[src/rtl/pipe_scheduler_if.sv]
// Pipe scheduler bus: frame/game-state inputs plus pipe slot, nearest-pipe and score outputs.
// Ports: frame_tick, game_state in; pipe0/1 x+gap, pipe_valid, nearest_*, score, score_pulse, spawn_overflow out.
// No handshake: every output is a registered level sampled by game_controller and the renderer.
interface pipe_scheduler_if;
    logic       frame_tick;
    logic [1:0] game_state;
    logic [9:0] pipe0_x;
    logic [9:0] pipe1_x;
    logic [9:0] pipe0_gap_y;
    logic [9:0] pipe1_gap_y;
    logic [1:0] pipe_valid;
    logic [9:0] nearest_x;
    logic [9:0] nearest_gap_y;
    logic       nearest_valid;
    logic [7:0] score;
    logic       score_pulse;
    logic       spawn_overflow;

    // master drives the frame tick and game state; slave is the scheduler itself
    modport master (
        output frame_tick, game_state,
        input  pipe0_x, pipe1_x, pipe0_gap_y, pipe1_gap_y, pipe_valid,
               nearest_x, nearest_gap_y, nearest_valid,
               score, score_pulse, spawn_overflow
    );

    modport slave (
        input  frame_tick, game_state,
        output pipe0_x, pipe1_x, pipe0_gap_y, pipe1_gap_y, pipe_valid,
               nearest_x, nearest_gap_y, nearest_valid,
               score, score_pulse, spawn_overflow
    );
endinterface

[src/rtl/pipe_scheduler.sv]
// Two-slot pipe scheduler: spawns, scrolls, retires and scores pipes on frame ticks.
// Latency: every output is registered; the effect of a tick in cycle N is visible in cycle N+1.
// No backpressure: frame_tick is consumed every cycle it is high; a spawn with no free slot is dropped and flagged.
// Ports: clk, reset (async, active-low), bus (pipe_scheduler_if.slave).
module pipe_scheduler #(
    parameter int SCREEN_WIDTH  = 640,
    parameter int SCREEN_HEIGHT = 480,
    parameter int PIPE_WIDTH    = 50,
    parameter int PIPE_GAP      = 100,
    parameter int BIRD_X        = 100,
    parameter int PIPE_SPEED    = 2,
    parameter int SPAWN_FRAMES  = 180,
    parameter int GAP_MIN       = 110
) (
    input  logic             clk,
    input  logic             reset,
    pipe_scheduler_if.slave  bus
);
    localparam int              CW        = (SPAWN_FRAMES > 1) ? $clog2(SPAWN_FRAMES) : 1;
    localparam logic [CW-1:0]   CNT_LAST  = CW'(SPAWN_FRAMES - 1);
    localparam logic [9:0]      X_SPAWN   = 10'(SCREEN_WIDTH);
    localparam logic [9:0]      Y_MID     = 10'(SCREEN_HEIGHT / 2);
    localparam logic [9:0]      SPEED     = 10'(PIPE_SPEED);
    localparam logic [9:0]      GAP_BASE  = 10'(GAP_MIN);
    localparam logic [10:0]     PW11      = 11'(PIPE_WIDTH);
    localparam logic [10:0]     BX11      = 11'(BIRD_X);
    localparam logic [15:0]     LFSR_SEED = 16'hACE1;
    // Galois taps for x^16+x^14+x^13+x^11+1 (right-shifting form)
    localparam logic [15:0]     LFSR_TAPS = 16'hB400;

    // The widest gap (GAP_MIN+255) with half the gap either side must stay on screen.
    if ((GAP_MIN < PIPE_GAP / 2) || (GAP_MIN + 255 + PIPE_GAP / 2 > SCREEN_HEIGHT)) begin : g_gap_range_bad
        $error("pipe_scheduler: gap centre range does not fit the screen");
    end

    typedef enum logic [1:0] {MODE_IDLE, MODE_RUN, MODE_FREEZE} mode_e;
    mode_e mode;

    logic [1:0][9:0] x_q, x_d, gap_q, gap_d;
    logic [1:0]      vld_q, vld_d, passed_q, passed_d;
    logic [7:0]      score_q, score_d;
    logic            pulse_q, pulse_d;
    logic            ovf_q, ovf_d;
    logic [CW-1:0]   cnt_q, cnt_d;
    logic [15:0]     lfsr_q, lfsr_d;
    logic [9:0]      near_x_q, near_x_d, near_gap_q, near_gap_d;
    logic            near_vld_q, near_vld_d;
    logic [1:0]      inc;
    logic [8:0]      score_sum;
    logic [1:0]      cand;

    // Mode follows game_state combinationally so a tick coinciding with a state change uses the new state.
    always_comb begin
        mode = MODE_IDLE;
        unique case (bus.game_state)
            2'd1:    mode = MODE_RUN;
            2'd2:    mode = MODE_FREEZE;
            default: mode = MODE_IDLE;
        endcase
    end

    always_comb begin
        x_d        = x_q;
        gap_d      = gap_q;
        vld_d      = vld_q;
        passed_d   = passed_q;
        score_d    = score_q;
        pulse_d    = 1'b0;
        ovf_d      = ovf_q;
        cnt_d      = cnt_q;
        inc        = 2'd0;
        score_sum  = 9'd0;
        cand       = 2'b00;
        near_vld_d = 1'b0;
        near_x_d   = X_SPAWN;
        near_gap_d = Y_MID;
        // LFSR free-runs in every mode
        lfsr_d     = {1'b0, lfsr_q[15:1]} ^ (lfsr_q[0] ? LFSR_TAPS : 16'h0000);

        unique case (mode)
            MODE_IDLE: begin
                x_d      = {X_SPAWN, X_SPAWN};
                gap_d    = {Y_MID, Y_MID};
                vld_d    = 2'b00;
                passed_d = 2'b00;
                score_d  = 8'd0;
                ovf_d    = 1'b0;
                cnt_d    = CNT_LAST;
            end
            MODE_RUN: begin
                if (bus.frame_tick) begin
                    // scroll, retiring any slot that would move past x=0
                    for (int i = 0; i < 2; i++) begin
                        if (vld_q[i]) begin
                            if (x_q[i] < SPEED) vld_d[i] = 1'b0;
                            else                x_d[i] = x_q[i] - SPEED;
                        end
                    end
                    // score on post-move position; 11-bit compare so x+width cannot wrap
                    for (int i = 0; i < 2; i++) begin
                        if (vld_d[i] && !passed_q[i] && (({1'b0, x_d[i]} + PW11) < BX11)) begin
                            passed_d[i] = 1'b1;
                            inc         = inc + 2'd1;
                        end
                    end
                    score_sum = {1'b0, score_q} + {7'd0, inc};
                    score_d   = score_sum[8] ? 8'hFF : score_sum[7:0];
                    pulse_d   = (inc != 2'd0);
                    // spawn after the move so a fresh pipe stays at the right edge this tick
                    if (cnt_q == CNT_LAST) begin
                        cnt_d = '0;
                        if (!vld_d[0]) begin
                            vld_d[0]    = 1'b1;
                            x_d[0]      = X_SPAWN;
                            gap_d[0]    = GAP_BASE + {2'b00, lfsr_q[7:0]};
                            passed_d[0] = 1'b0;
                        end else if (!vld_d[1]) begin
                            vld_d[1]    = 1'b1;
                            x_d[1]      = X_SPAWN;
                            gap_d[1]    = GAP_BASE + {2'b00, lfsr_q[7:0]};
                            passed_d[1] = 1'b0;
                        end else begin
                            ovf_d = 1'b1;
                        end
                    end else begin
                        cnt_d = cnt_q + 1'b1;
                    end
                end
            end
            default: ; // freeze: hold everything
        endcase

        // nearest pipe from next-state so it lines up with the slot outputs
        cand = vld_d & ~passed_d;
        if (cand[0] && (!cand[1] || (x_d[0] <= x_d[1]))) begin
            near_vld_d = 1'b1;
            near_x_d   = x_d[0];
            near_gap_d = gap_d[0];
        end else if (cand[1]) begin
            near_vld_d = 1'b1;
            near_x_d   = x_d[1];
            near_gap_d = gap_d[1];
        end
    end

    always_ff @(posedge clk or negedge reset) begin
        if (!reset) begin
            x_q        <= {X_SPAWN, X_SPAWN};
            gap_q      <= {Y_MID, Y_MID};
            vld_q      <= 2'b00;
            passed_q   <= 2'b00;
            score_q    <= 8'd0;
            pulse_q    <= 1'b0;
            ovf_q      <= 1'b0;
            cnt_q      <= CNT_LAST;
            lfsr_q     <= LFSR_SEED;
            near_x_q   <= X_SPAWN;
            near_gap_q <= Y_MID;
            near_vld_q <= 1'b0;
        end else begin
            x_q        <= x_d;
            gap_q      <= gap_d;
            vld_q      <= vld_d;
            passed_q   <= passed_d;
            score_q    <= score_d;
            pulse_q    <= pulse_d;
            ovf_q      <= ovf_d;
            cnt_q      <= cnt_d;
            lfsr_q     <= lfsr_d;
            near_x_q   <= near_x_d;
            near_gap_q <= near_gap_d;
            near_vld_q <= near_vld_d;
        end
    end

    assign bus.pipe0_x        = x_q[0];
    assign bus.pipe1_x        = x_q[1];
    assign bus.pipe0_gap_y    = gap_q[0];
    assign bus.pipe1_gap_y    = gap_q[1];
    assign bus.pipe_valid     = vld_q;
    assign bus.nearest_x      = near_x_q;
    assign bus.nearest_gap_y  = near_gap_q;
    assign bus.nearest_valid  = near_vld_q;
    assign bus.score          = score_q;
    assign bus.score_pulse    = pulse_q;
    assign bus.spawn_overflow = ovf_q;
endmodule

[src/flat_wrapper.sv]
// flat-port wrapper written by rule: the top's interface ports become plain ports
module pipe_scheduler_flat 
#(
    parameter int SCREEN_WIDTH  = 640,
    parameter int SCREEN_HEIGHT = 480,
    parameter int PIPE_WIDTH    = 50,
    parameter int PIPE_GAP      = 100,
    parameter int BIRD_X        = 100,
    parameter int PIPE_SPEED    = 2,
    parameter int SPAWN_FRAMES  = 180,
    parameter int GAP_MIN       = 110
)
  (clk, reset, bus_frame_tick, bus_game_state, bus_pipe0_x, bus_pipe1_x, bus_pipe0_gap_y, bus_pipe1_gap_y, bus_pipe_valid, bus_nearest_x, bus_nearest_gap_y, bus_nearest_valid, bus_score, bus_score_pulse, bus_spawn_overflow);
  pipe_scheduler_if bus_i ();
  input  logic clk;
  input  logic reset;
  input wire logic [$bits(bus_i.frame_tick)-1:0] bus_frame_tick;
  input wire logic [$bits(bus_i.game_state)-1:0] bus_game_state;
  output wire logic [$bits(bus_i.pipe0_x)-1:0] bus_pipe0_x;
  output wire logic [$bits(bus_i.pipe1_x)-1:0] bus_pipe1_x;
  output wire logic [$bits(bus_i.pipe0_gap_y)-1:0] bus_pipe0_gap_y;
  output wire logic [$bits(bus_i.pipe1_gap_y)-1:0] bus_pipe1_gap_y;
  output wire logic [$bits(bus_i.pipe_valid)-1:0] bus_pipe_valid;
  output wire logic [$bits(bus_i.nearest_x)-1:0] bus_nearest_x;
  output wire logic [$bits(bus_i.nearest_gap_y)-1:0] bus_nearest_gap_y;
  output wire logic [$bits(bus_i.nearest_valid)-1:0] bus_nearest_valid;
  output wire logic [$bits(bus_i.score)-1:0] bus_score;
  output wire logic [$bits(bus_i.score_pulse)-1:0] bus_score_pulse;
  output wire logic [$bits(bus_i.spawn_overflow)-1:0] bus_spawn_overflow;
  assign bus_i.frame_tick = bus_frame_tick;
  assign bus_i.game_state = bus_game_state;
  assign bus_pipe0_x = bus_i.pipe0_x;
  assign bus_pipe1_x = bus_i.pipe1_x;
  assign bus_pipe0_gap_y = bus_i.pipe0_gap_y;
  assign bus_pipe1_gap_y = bus_i.pipe1_gap_y;
  assign bus_pipe_valid = bus_i.pipe_valid;
  assign bus_nearest_x = bus_i.nearest_x;
  assign bus_nearest_gap_y = bus_i.nearest_gap_y;
  assign bus_nearest_valid = bus_i.nearest_valid;
  assign bus_score = bus_i.score;
  assign bus_score_pulse = bus_i.score_pulse;
  assign bus_spawn_overflow = bus_i.spawn_overflow;
  pipe_scheduler #(.SCREEN_WIDTH(SCREEN_WIDTH), .SCREEN_HEIGHT(SCREEN_HEIGHT), .PIPE_WIDTH(PIPE_WIDTH), .PIPE_GAP(PIPE_GAP), .BIRD_X(BIRD_X), .PIPE_SPEED(PIPE_SPEED), .SPAWN_FRAMES(SPAWN_FRAMES), .GAP_MIN(GAP_MIN)) u_core (.clk(clk), .reset(reset), .bus(bus_i));
endmodule
[config.mk]
export PLATFORM = ihp-sg13g2
export DESIGN_NAME = pipe_scheduler_flat
export DESIGN_NICKNAME = d
export VERILOG_FILES = /design/src/rtl/pipe_scheduler_if.sv /design/src/rtl/pipe_scheduler.sv /design/src/flat_wrapper.sv
export SDC_FILE = /design/constraint.sdc
export NUM_CORES = 1
export LEC_CHECK = 0
export BUFFER_PORTS_ARGS = -buffer_cell sg13g2_buf_2
export CORE_MARGIN = 25
export CORE_UTILIZATION = 55
export DETAILED_ROUTE_END_ITERATION = 7
export PLACE_DENSITY = 0.76
export REMOVE_ABC_BUFFERS = 1
export SYNTH_ARGS = -nofsm -noshare
export SYNTH_HDL_FRONTEND = slang
export SYNTH_SLANG_ARGS = --single-unit
[constraint.sdc]
create_clock -name clk -period 2.7 [get_ports clk]
set_input_delay 0.54 -clock clk [delete_from_list [all_inputs] [get_ports clk]]
set_output_delay 0.54 -clock clk [all_outputs]
set_load 0.02 [all_outputs]
==> flow_summary_export.csv, run 1 <==
group,metric,value,unit
status,status,"complete, but fails checks",
status,violations,"fanout limit",
layout,fillCellCount,989,
timing,max_slew.worst_pin.slew,0.3621,ns
critical_path,critPathKind,"flop to flop",
floorplan,placeableCoreArea,18680,um^2
drt,postRouteAntennaNets,0,
place,place_congestion,0.4955,
timing,clock_skew,0.005832,ns
clocking,tritoncts,"built",
clocking,cts_made_buffers,17,
synth,ys_seq_area_frac,0.4647,
hold_path,whs_path_depth,0,
place,dp_hpwl,18.38,mm
global_route,grt_use_total,0.08827,
power,vdd_drop_max,3739,uV
critical_path,r2r_end,"u_core.bus.nearest_gap_y[3]$_DFF_PN0_",
layout,final_cells,839,
timing,period_share,0.9354,
synth,synth_common_cells,"99 x dfrbpq_1, 77 x inv_1, 71 x o21ai_1",
critical_path,critPathLaunchType,"flop",
layout,syn2layout_area_growth,12.06,%
critical_path,cp_data_arrival_time,2.75,ns
drt,postRouteWirelength,23.26,mm
timing,finalCriticalPeriod,2.526,ns
clocking,cts_root_buf,"buf_4",
synth,syn_area,10440,um^2
layout,regArea,4850,um^2
power,combPwrFrac,0.167,
floorplan,die_y,187.8,um
layout,multi_input_area,4485,um^2
floorplan,fp-row-count,36,
floorplan,ios,78,
clocking,clk_latency,0.35,ns
synth,synth_top_area_frac,0.4647,
drt,drc,0,
power,p_switching,0.7871,mW
synth,synth.distinct_cells,33,
drt,avgRoutedWirePerCell,27.73,um
timing,setup_viol,0,
floorplan,nWellTaps,0,
timing,hold_viol,0,
clocking,cts.clk_slew.worst_paths,0.04,ns
hold_path,worstHoldPathType,"flop to flop",
synth,synth_seq_cells,99,
timing,relSlewSlack,0.8556,
synth,syn_inst,694,
place,place_area,11210,um^2
global_route,antenna_found_initial,0,
layout,final_util,0.6262,
hold_path,hold_end,"u_core.lfsr_q[8]$_DFF_PN0_",
clocking,postCtsHoldBufs,0,
drt,wl_metal4,1.300,mm
layout,nNetsFinal,833,
power,p_per_area,297.7,nW/um^2
drt,wl_metal2,11.95,mm
clocking,cts_buffer_depth,2,
power,switching_share,0.2260,
global_route,grt_pass1_vias,5464,
critical_path,reg2reg_setup_slack,0.17,ns
layout,layout-drive-gt1-share,0.1311,
global_route,grt_max_degree,17,
timing,timing.setup.tns,0,ns
layout,postLayoutCellArea,11700,um^2
floorplan,dieArea,35250,um^2
drt,metal3_length,10.02,mm
synth,syn_area_per_cell,15.04,um^2
run,max_cap_viol_count,0,
power,intPower,2.695,mW
power,seq_power_share,0.590,
place,dp_cells,807,
critical_path,cp-end-kind,"flop",
critical_path,cp_max_fo,8,
clocking,clock-sinks,99,
timing,slew_violations,0,
floorplan,initial_core_util,0.5588,
power,p_leak,491.6,nW
global_route,grt_overflow,0,
timing,drv_fanout,1,
critical_path,timing.rr.start,"u_core.cnt_q[2]$_DFFE_PN0P_",
power,p_total,3.482,mW
critical_path,reg2reg_depth,14,
power,clkPwrFrac,0.243,
synth,synth_area_leaders,"dfrbpq_1 46%, o21ai_1 6.2%, inv_1 4.0%",
place,port_buffers,77,
drt,vias_per_cell,6.642,
timing,rsz0062_at_grt,"yes",
synth,ys.flop_type,"dfrbpq_1",
synth,synth_area_leader_cell,"dfrbpq_1",
synth,ys_warn_count,1,
drt,drt-pass1-iter-count,4,
timing,fmax,396.0,MHz
layout,antenna_cells,0,
drt,vias,5573,
synth,synth.most_common_cell,"dfrbpq_1",
hold_path,hold_start,"u_core.lfsr_q[9]$_DFF_PN0_",
floorplan,die_w,187.8,um
global_route,grt_pass1_wl,36.50,mm
clocking,htree_levels,4,
critical_path,cp_data_required_time,2.92,ns
drt,drt_iter0_drc,406,
through the flow:
stage	setup slack [ns]	hold slack (ns)
after floorplan	-0.6361	0.1836
after detailed placement	-0.01569	0.1842
final	0.1745	0.1953
after global routing	-0.01471	0.1986
after CTS	0.1826	0.1949
after global placement	0.09060	0.1868
timing repair:
| action | in CTS | in global routing |
|---|---|---|
| setup endpoints to repair | 0 | 21 |
| hold endpoints to repair | 0 | 0 |
| resized for setup | 0 | 1 |
| setup buffers | 0 | 2 |
critical path, stage by stage (launching register included):
cell	delay (ns)
dfrbpq_1	0.24
nor4_2	0.30
nand3_1	0.22
o21ai_1	0.18
buf_1	0.14
and4_1	0.21
nor2_1	0.08
a221oi_1	0.19
a21o_1	0.16
nand4_1	0.12
buf_4	0.12
buf_2	0.12
buf_1	0.09
a221oi_1	0.15
o21ai_1	0.08
layer usage:
metal,global-route usage,part of all wire
Metal2,0.2283,0.51
Metal3,0.1333,0.43
Metal5,0,0
Metal4,0.002237,0.056
worst max-delay path by stage:
| stage | start | slack, ns | cells past startpoint | endpoint |
|---|---|---|---|---|
| 3_5_place_dp | bus_frame_tick | -0.02 | 14 | u_core.bus.nearest_gap_y[3]$_DFF_PN0_ |
| 5_1_grt | u_core.cnt_q[0]$_DFFE_PN1P_ | -0.01 | 15 | u_core.bus.nearest_gap_y[3]$_DFF_PN0_ |
| 6_report | u_core.cnt_q[2]$_DFFE_PN0P_ | 0.17 | 14 | u_core.bus.nearest_gap_y[3]$_DFF_PN0_ |
| 2_1_floorplan | bus_game_state[1] | -0.64 | 10 | u_core.bus.nearest_gap_y[0]$_DFF_PN0_ |
| 3_3_place_gp | bus_frame_tick | 0.09 | 15 | u_core.bus.nearest_x[4]$_DFF_PN0_ |
| 4_1_cts | u_core.bus.pipe1_x[1]$_DFF_PN0_ | 0.18 | 15 | u_core.bus.nearest_gap_y[3]$_DFF_PN0_ |
sequential cells by signal, summed over array words and instances, names as in the netlist:
| signal | count |
|---|---|
| u_core.lfsr_q | 16 |
| u_core.bus.nearest_gap_y | 10 |
| u_core.bus.nearest_x | 10 |
| u_core.bus.pipe0_gap_y | 10 |
| u_core.bus.pipe0_x | 10 |
| u_core.bus.pipe1_gap_y | 10 |
| u_core.bus.pipe1_x | 10 |
| u_core.bus.score | 8 |
| u_core.cnt_q | 8 |
| u_core.bus.pipe_valid | 2 |
| u_core.passed_q | 2 |
| u_core.bus.nearest_valid | 1 |
| u_core.bus.score_pulse | 1 |
| u_core.bus.spawn_overflow | 1 |
kinds of logic (layout without fill, tap and decap cells):
kind of cell | after synthesis | in the layout | synth area share
flops | 99 | 99 | 0.4647
xor+xnor | 13 | 13 | 0.01808
mux | 1 | 1 | 0.001738
compound gates | 178 | 178 | 0.1790
buf+inv | 139 | 284 | 0.1064
simple gates | 264 | 264 | 0.2302
area by class of cell:
class,count,share of cell area
Clock buffer,17,0.03350
Timing Repair Buffer,177,0.1266
Inverter,77,0.03583
Sequential cell,99,0.4146
Multi-Input combinational cell,456,0.3834
Clock inverter,13,0.006049
cell usage in the layout (no fill, tap or decap), types with 4 or more instances in the layout:
cell type  count
nand3_1       17
nand2_1       49
buf_1         89
nand4_1       16
nor2b_1        7
a22oi_1       26
nand3b_1      18
nor4_1         7
buf_8         17
nor2_1        54
nor3_1        21
xor2_1         7
a21oi_1       38
dfrbpq_1      99
inv_1         90
buf_4          5
and2_1        22
or3_1          4
a21o_1        15
xnor2_1        6
buf_2         83
o21ai_1       71
or2_1          7
nand2b_1      28
a221oi_1      28
power groups by stage:
stage,logic (mW),registers (mW),clock network (mW)
detailed placement,0.566,2.08,0
floorplan,0.293,2.10,0
finish,0.583,2.05,0.845
global placement,0.551,2.08,0
CTS,0.569,2.05,0.860
global route,0.636,2.06,0.915
(Power assumes the default switching activity.)
==> run 2: changes to the inputs <==
- SETUP_SLACK_MARGIN: not set -> 0.5
==> run 2 against run 1 <==
Critical path type unchanged. Fmax up 0.59%. Final area up 6.0%. The flow still finishes with violations (fanout limit). Combinational power up 27%.
==> flow_summary_export.csv, run 2 (synthesized netlist as in run 1, its figures left out) <==
group,metric,value,unit
status,status,"complete, but fails checks",
status,violations,"fanout limit",
drt,drt_iter0_drc,431,
critical_path,max_stage_delay,0.23,ns
floorplan,nWellTaps,0,
place,port_buffers,77,
clocking,postCtsHoldBufs,0,
timing,drv_fanout,1,
power,p_leak,465.2,nW
clocking,cts_buffer_depth,2,
hold_path,hold_start,"u_core.lfsr_q[9]$_DFF_PN0_",
place,dp_hpwl,18.38,mm
layout,antenna_cells,0,
critical_path,cp_max_fo,6,
drt,vias,5887,
layout,layout-drive-gt1-share,0.1715,
timing,slew_violations,0,
clocking,clock-sinks,99,
layout,layout_commonest_cell,"buf_1",
timing,hold_viol,0,
layout,syn2layout_area_growth,18.79,%
global_route,grt_overflow,0,
floorplan,initial_core_util,0.5588,
floorplan,die_w,187.8,um
critical_path,cp_data_arrival_time,2.72,ns
clocking,htree_levels,4,
layout,layout_common_cells,"126 x buf_1, 94 x buf_2, 94 x dfrbpq_1",
layout,postLayoutCellArea,12400,um^2
floorplan,die_y,187.8,um
critical_path,path_buf_inv,15,
clocking,cts_made_buffers,17,
drt,postRouteWirelength,24.86,mm
place,post-place-ws,-0.01569,ns
drt,metal3_length,10.28,mm
run,max_cap_viol_count,0,
floorplan,ios,78,
layout,final_cells,898,
layout,final_util,0.6638,
floorplan,placeableCoreArea,18680,um^2
critical_path,critPathMostFrequentCell,"buf_1",
critical_path,cp_cell_sequence,"or4_1 > or4_1 > a221oi_1 > buf_1 > buf_1 > buf_1 > buf_1 > buf_1 > buf_1 > buf_2 > buf_8 > buf_8 > buf_1 > buf_1 > buf_1 > buf_2 > buf_2 > and2_2 > a22oi_1 > inv_1 > nand2b_1 > o21ai_1",
power,p_per_area,293.5,nW/um^2
global_route,use_metal4,0.005594,
drt,wl_metal4,1.860,mm
clocking,tritoncts,"built",
critical_path,cp-end-kind,"flop",
global_route,grt_pass1_wl,38.27,mm
drt,drt-pass1-iter-count,7,
clocking,cts_root_buf,"buf_4",
power,vdd_drop_max,3844,uV
critical_path,timing.rr.start,"u_core.bus.pipe1_x[2]$_DFF_PN0_",
drt,avgRoutedWirePerCell,27.68,um
drt,vias_per_cell,6.556,
global_route,grt-busiest-layer,"Metal2",
layout,largest_reg_flops,16,
critical_path,startpoint,"u_core.bus.pipe1_x[2]$_DFF_PN0_",
global_route,antenna_found_initial,0,
critical_path,cp_top_family,"buffers and inverters",
timing,setup_viol,0,
place,place_area,11210,um^2
place,dp_cells,807,
critical_path,cp_data_required_time,2.91,ns
timing,finalCriticalPeriod,2.511,ns
layout,regMostFlops,"u_core.lfsr_q",
critical_path,cp_slowest_cell,"or4_1",
layout,nNetsFinal,892,
global_route,grt_pass1_vias,5705,
critical_path,critPathKind,"flop to flop",
floorplan,dieArea,35250,um^2
global_route,grt.metal3_usage,0.1365,
floorplan,fp-row-count,36,
place,place_congestion,0.4955,
drt,drc,0,
clocking,cts.clk_slew.worst_paths,0.04,ns
timing,setup_slack,0.1892,ns
global_route,grt_use_total,0.09272,
hold_path,worstHoldPathType,"flop to flop",
timing,max_slew.worst_pin.slew,0.3750,ns
critical_path,critPathLaunchType,"flop",
global_route,grt_max_degree,17,
timing,period_share,0.9299,
timing,holdWs,0.1960,ns
drt,wl_metal2,12.67,mm
timing,rsz0062_at_grt,"yes",
timing,fmax,398.3,MHz
global_route,metal2_usage,0.2411,
clocking,clk_latency,0.35,ns
timing,clock_skew,0.005568,ns
timing,relSlewSlack,0.8504,
drt,postRouteAntennaNets,0,
==> run 2: area by class of cell <==
cell class,count,area (um^2)
fillers,932,6281
clock inverters,13,70.76
multi-input cells,456,4545
flip-flops and latches,99,4859
clock buffers,17,391.9
repair buffers,236,2112
inverters,77,420.9
==> run 2: worst register-to-register path, stage by stage, from the launching register on <==
cell      delay, ns
dfrbpq_1       0.18
or4_1          0.22
or4_1          0.23
a221oi_1       0.22
buf_1          0.12
buf_1          0.06
buf_1          0.06
buf_1          0.07
buf_1          0.07
buf_1          0.07
buf_2          0.08
buf_8          0.07
buf_8          0.06
buf_1          0.06
buf_1          0.07
buf_1          0.07
buf_2          0.08
buf_2          0.08
and2_2         0.16
a22oi_1        0.10
inv_1          0.07
nand2b_1       0.06
o21ai_1        0.10
==> run 2: layer usage <==
| metal | up-vias | share of wire |
|---|---|---|
| Metal5 | - | 0.0022 |
| Metal4 | 4 | 0.075 |
| Metal2 | 2718 | 0.51 |
| Metal1 | 2856 | - |
| Metal3 | 309 | 0.41 |
==> run 2: path summary, 6_finish.rpt <==
path | endpoint | slack [ns] | cells after the start
setup / recovery | u_core.bus.nearest_gap_y[5]$_DFF_PN1_ | 0.19 | 22
hold / removal | u_core.lfsr_q[8]$_DFF_PN0_ | 0.20 | 0
setup reg to reg | u_core.bus.nearest_gap_y[5]$_DFF_PN1_ | 0.19 | 22
hold reg to reg | u_core.lfsr_q[8]$_DFF_PN0_ | 0.20 | 0
max in group asynchronous | u_core.bus.pipe1_x[1]$_DFF_PN0_ | 1.53 | 4
min in group asynchronous | u_core.lfsr_q[8]$_DFF_PN0_ | 0.44 | 1
==> run 2: power by group <==
group          internal (mW)  switching [mW]  total (mW)
registers               2.03          0.0225        2.05
logic                  0.323           0.417       0.740
clock network          0.463           0.384       0.847
==> run 2: repair_timing <==
item	4_1_cts	5_1_grt
pin swaps	29	26
resized for setup	26	26
endpoints found under the setup margin	26	35
setup buffers	54	7
cloned	0	0
==> run 2: per-stage QoR <==
stage               TNS [ns]  total power [mW]
global route               0             3.768
detailed placement  -0.01569             2.642
global placement           0             2.627
finish                     0             3.639
CTS                        0             3.542
floorplan             -11.57             2.392
==> run 3: changes to the inputs <==
- REMOVE_ABC_BUFFERS: 1 -> not set
==> run 3 against run 2 <==
The run still ends with fanout limit unresolved. Clock skew up 0.0083 ns. Sequential share of layout area rose by 0.11 points. Utilization shrank 0.058 points.
==> flow_summary_export.csv, run 3 (synthesized netlist as in run 1, its figures left out) <==
group,metric,value,unit
status,status,"complete, but fails checks",
status,violations,"fanout limit",
critical_path,cp.depth,23,
global_route,antenna_found_initial,0,
hold_path,hold_end,"u_core.lfsr_q[8]$_DFF_PN0_",
clocking,clk_latency,0.35,ns
drt,vias,6112,
critical_path,critPathMostFrequentCell,"buf_1",
timing,slew_violations,0,
timing,setup_slack,0.1650,ns
critical_path,reg2reg_setup_slack,0.17,ns
layout,nNetsFinal,908,
layout,layout_commonest_cell,"buf_1",
run,max_cap_viol_count,0,
layout,multi_input_area,4540,um^2
power,p_per_area,290.6,nW/um^2
layout,syn2layout_area_growth,18.69,%
timing,hold_viol,0,
critical_path,cp_cell_sequence,"or4_1 > nor2_2 > a221oi_1 > o21ai_1 > nand2_2 > buf_1 > buf_1 > buf_1 > buf_1 > buf_1 > buf_1 > buf_1 > buf_1 > buf_1 > buf_1 > buf_1 > buf_1 > buf_1 > buf_1 > buf_1 > buf_1 > or2_1 > o21ai_1",
clocking,clock-sinks,99,
critical_path,cp-end-kind,"flop",
power,vdd_drop_max,3642,uV
place,post-place-ws,-0.08470,ns
place,place_congestion,0.5179,
hold_path,worstHoldPathType,"flop to flop",
place,dp_hpwl,18.32,mm
floorplan,nWellTaps,0,
timing,holdWs,0.1979,ns
clocking,cts_root_buf,"buf_4",
timing,finalCriticalPeriod,2.535,ns
drt,drc,0,
hold_path,hold_start,"u_core.lfsr_q[9]$_DFF_PN0_",
layout,fillCellCount,937,
drt,avgRoutedWirePerCell,27.33,um
global_route,grt_use_total,0.09231,
floorplan,placeableCoreArea,18680,um^2
timing,relSlewSlack,0.8478,
layout,layout_common_cells,"152 x buf_1, 96 x buf_2, 89 x inv_1, 89 x dfrbpq_1, 71 x o21ai_1",
critical_path,timing.rr.start,"u_core.bus.pipe0_x[3]$_DFF_PN0_",
floorplan,die_w,187.8,um
critical_path,reg2reg_depth,23,
critical_path,max_stage_delay,0.28,ns
global_route,grt_pass1_vias,5735,
critical_path,cp_data_arrival_time,2.75,ns
critical_path,path_buf_inv,16,
timing,rsz0062_at_grt,"yes",
timing,clock_skew,0.01391,ns
global_route,grt_overflow,0,
floorplan,initial_core_util,0.5588,
layout,regMostFlops,"u_core.lfsr_q",
global_route,grt_pass1_wl,38.43,mm
floorplan,fp-row-count,36,
timing,setup_viol,0,
power,p_leak,462.5,nW
timing,max_slew.worst_pin.slew,0.3817,ns
clocking,cts_made_buffers,17,
layout,layout-drive-gt1-share,0.1616,
critical_path,cp_top_family,"buffers and inverters",
clocking,cts.clk_slew.worst_paths,0.04,ns
critical_path,cp_data_required_time,2.91,ns
layout,antenna_cells,0,
clocking,tritoncts,"built",
layout,regArea,4868,um^2
layout,final_util,0.6632,
hold_path,whs_path_depth,0,
timing,period_share,0.9389,
critical_path,cp_slowest_cell,"or4_1",
global_route,grt_max_degree,17,
clocking,htree_levels,4,
drt,drt_iter0_drc,548,
floorplan,ios,78,
drt,drt-pass1-iter-count,5,
clocking,cts_buffer_depth,2,
floorplan,die_y,187.8,um
layout,largest_reg_flops,16,
drt,vias_per_cell,6.672,
floorplan,dieArea,35250,um^2
power,p_total,3.600,mW
synth,syn_nets,699,
critical_path,cp_max_fo,7,
timing,drv_fanout,1,
critical_path,critPathLaunchType,"flop",
drt,postRouteAntennaNets,0,
place,port_buffers,77,
critical_path,r2r_end,"u_core.bus.nearest_x[0]$_DFF_PN0_",
drt,postRouteWirelength,25.04,mm
critical_path,critPathKind,"flop to flop",
timing,fmax,394.5,MHz
run 3: cell types whose count changed in the layout (fill, tap and decap cells not counted), moves of 2 or more:
cell      before  now
buf_4          7    3
dfrbpq_2       5   10
buf_8         25   20
dfrbpq_1      94   89
buf_1        126  152
buf_2         94   96
run 3: worst max-delay path by stage:
stage	start	end	slack [ns]
global route	u_core.bus.pipe0_x[2]$_DFF_PN0_	u_core.bus.nearest_x[0]$_DFF_PN0_	0.07
global placement	bus_frame_tick	u_core.bus.nearest_x[1]$_DFF_PN0_	-0.006
detailed placement	bus_frame_tick	u_core.bus.nearest_x[2]$_DFF_PN0_	-0.08
floorplan	bus_frame_tick	u_core.bus.nearest_gap_y[6]$_DFF_PN1_	0.44
finish	u_core.bus.pipe0_x[3]$_DFF_PN0_	u_core.bus.nearest_x[0]$_DFF_PN0_	0.17
CTS	u_core.bus.pipe1_x[2]$_DFF_PN0_	u_core.bus.nearest_gap_y[6]$_DFF_PN1_	0.29
run 3: metal layers:
layer	vias up	global-route usage	wire length [um]
Metal1	2886	-	-
Metal2	2830	0.2349	12210
Metal3	383	0.1375	10490
Metal4	13	0.008577	2269
Metal5	-	0	74
run 3: area by class of cell:
type,instances,share of cell area
Inverter,77,0.03398
Multi-Input combinational cell,456,0.3664
Sequential cell,99,0.3929
Timing Repair Buffer,252,0.1681
Clock buffer,19,0.03281
Clock inverter,13,0.005712
run 3: power breakdown:
part / internal [mW] / switching [mW] / total [mW]
sequential: 2.03 / 0.0350 / 2.07
combinational: 0.273 / 0.411 / 0.684
clock: 0.471 / 0.379 / 0.850
total: 2.77 / 0.825 / 3.60
run 3: metrics by stage:
stage / cells / area, um^2 / setup TNS, ns
after floorplan: 694 / 10550 / 0
after global placement: 800 / 11150 / -0.005958
after detailed placement: 800 / 11150 / -0.7543
after CTS: 889 / 12140 / 0
after global routing: 916 / 12390 / 0
final: 916 / 12390 / 0
run 3: repair_timing:
item,CTS,global route
hold buffers,0,0
resized for setup,20,14
pin swaps,19,27
setup endpoints to repair,26,35
setup buffers,57,27
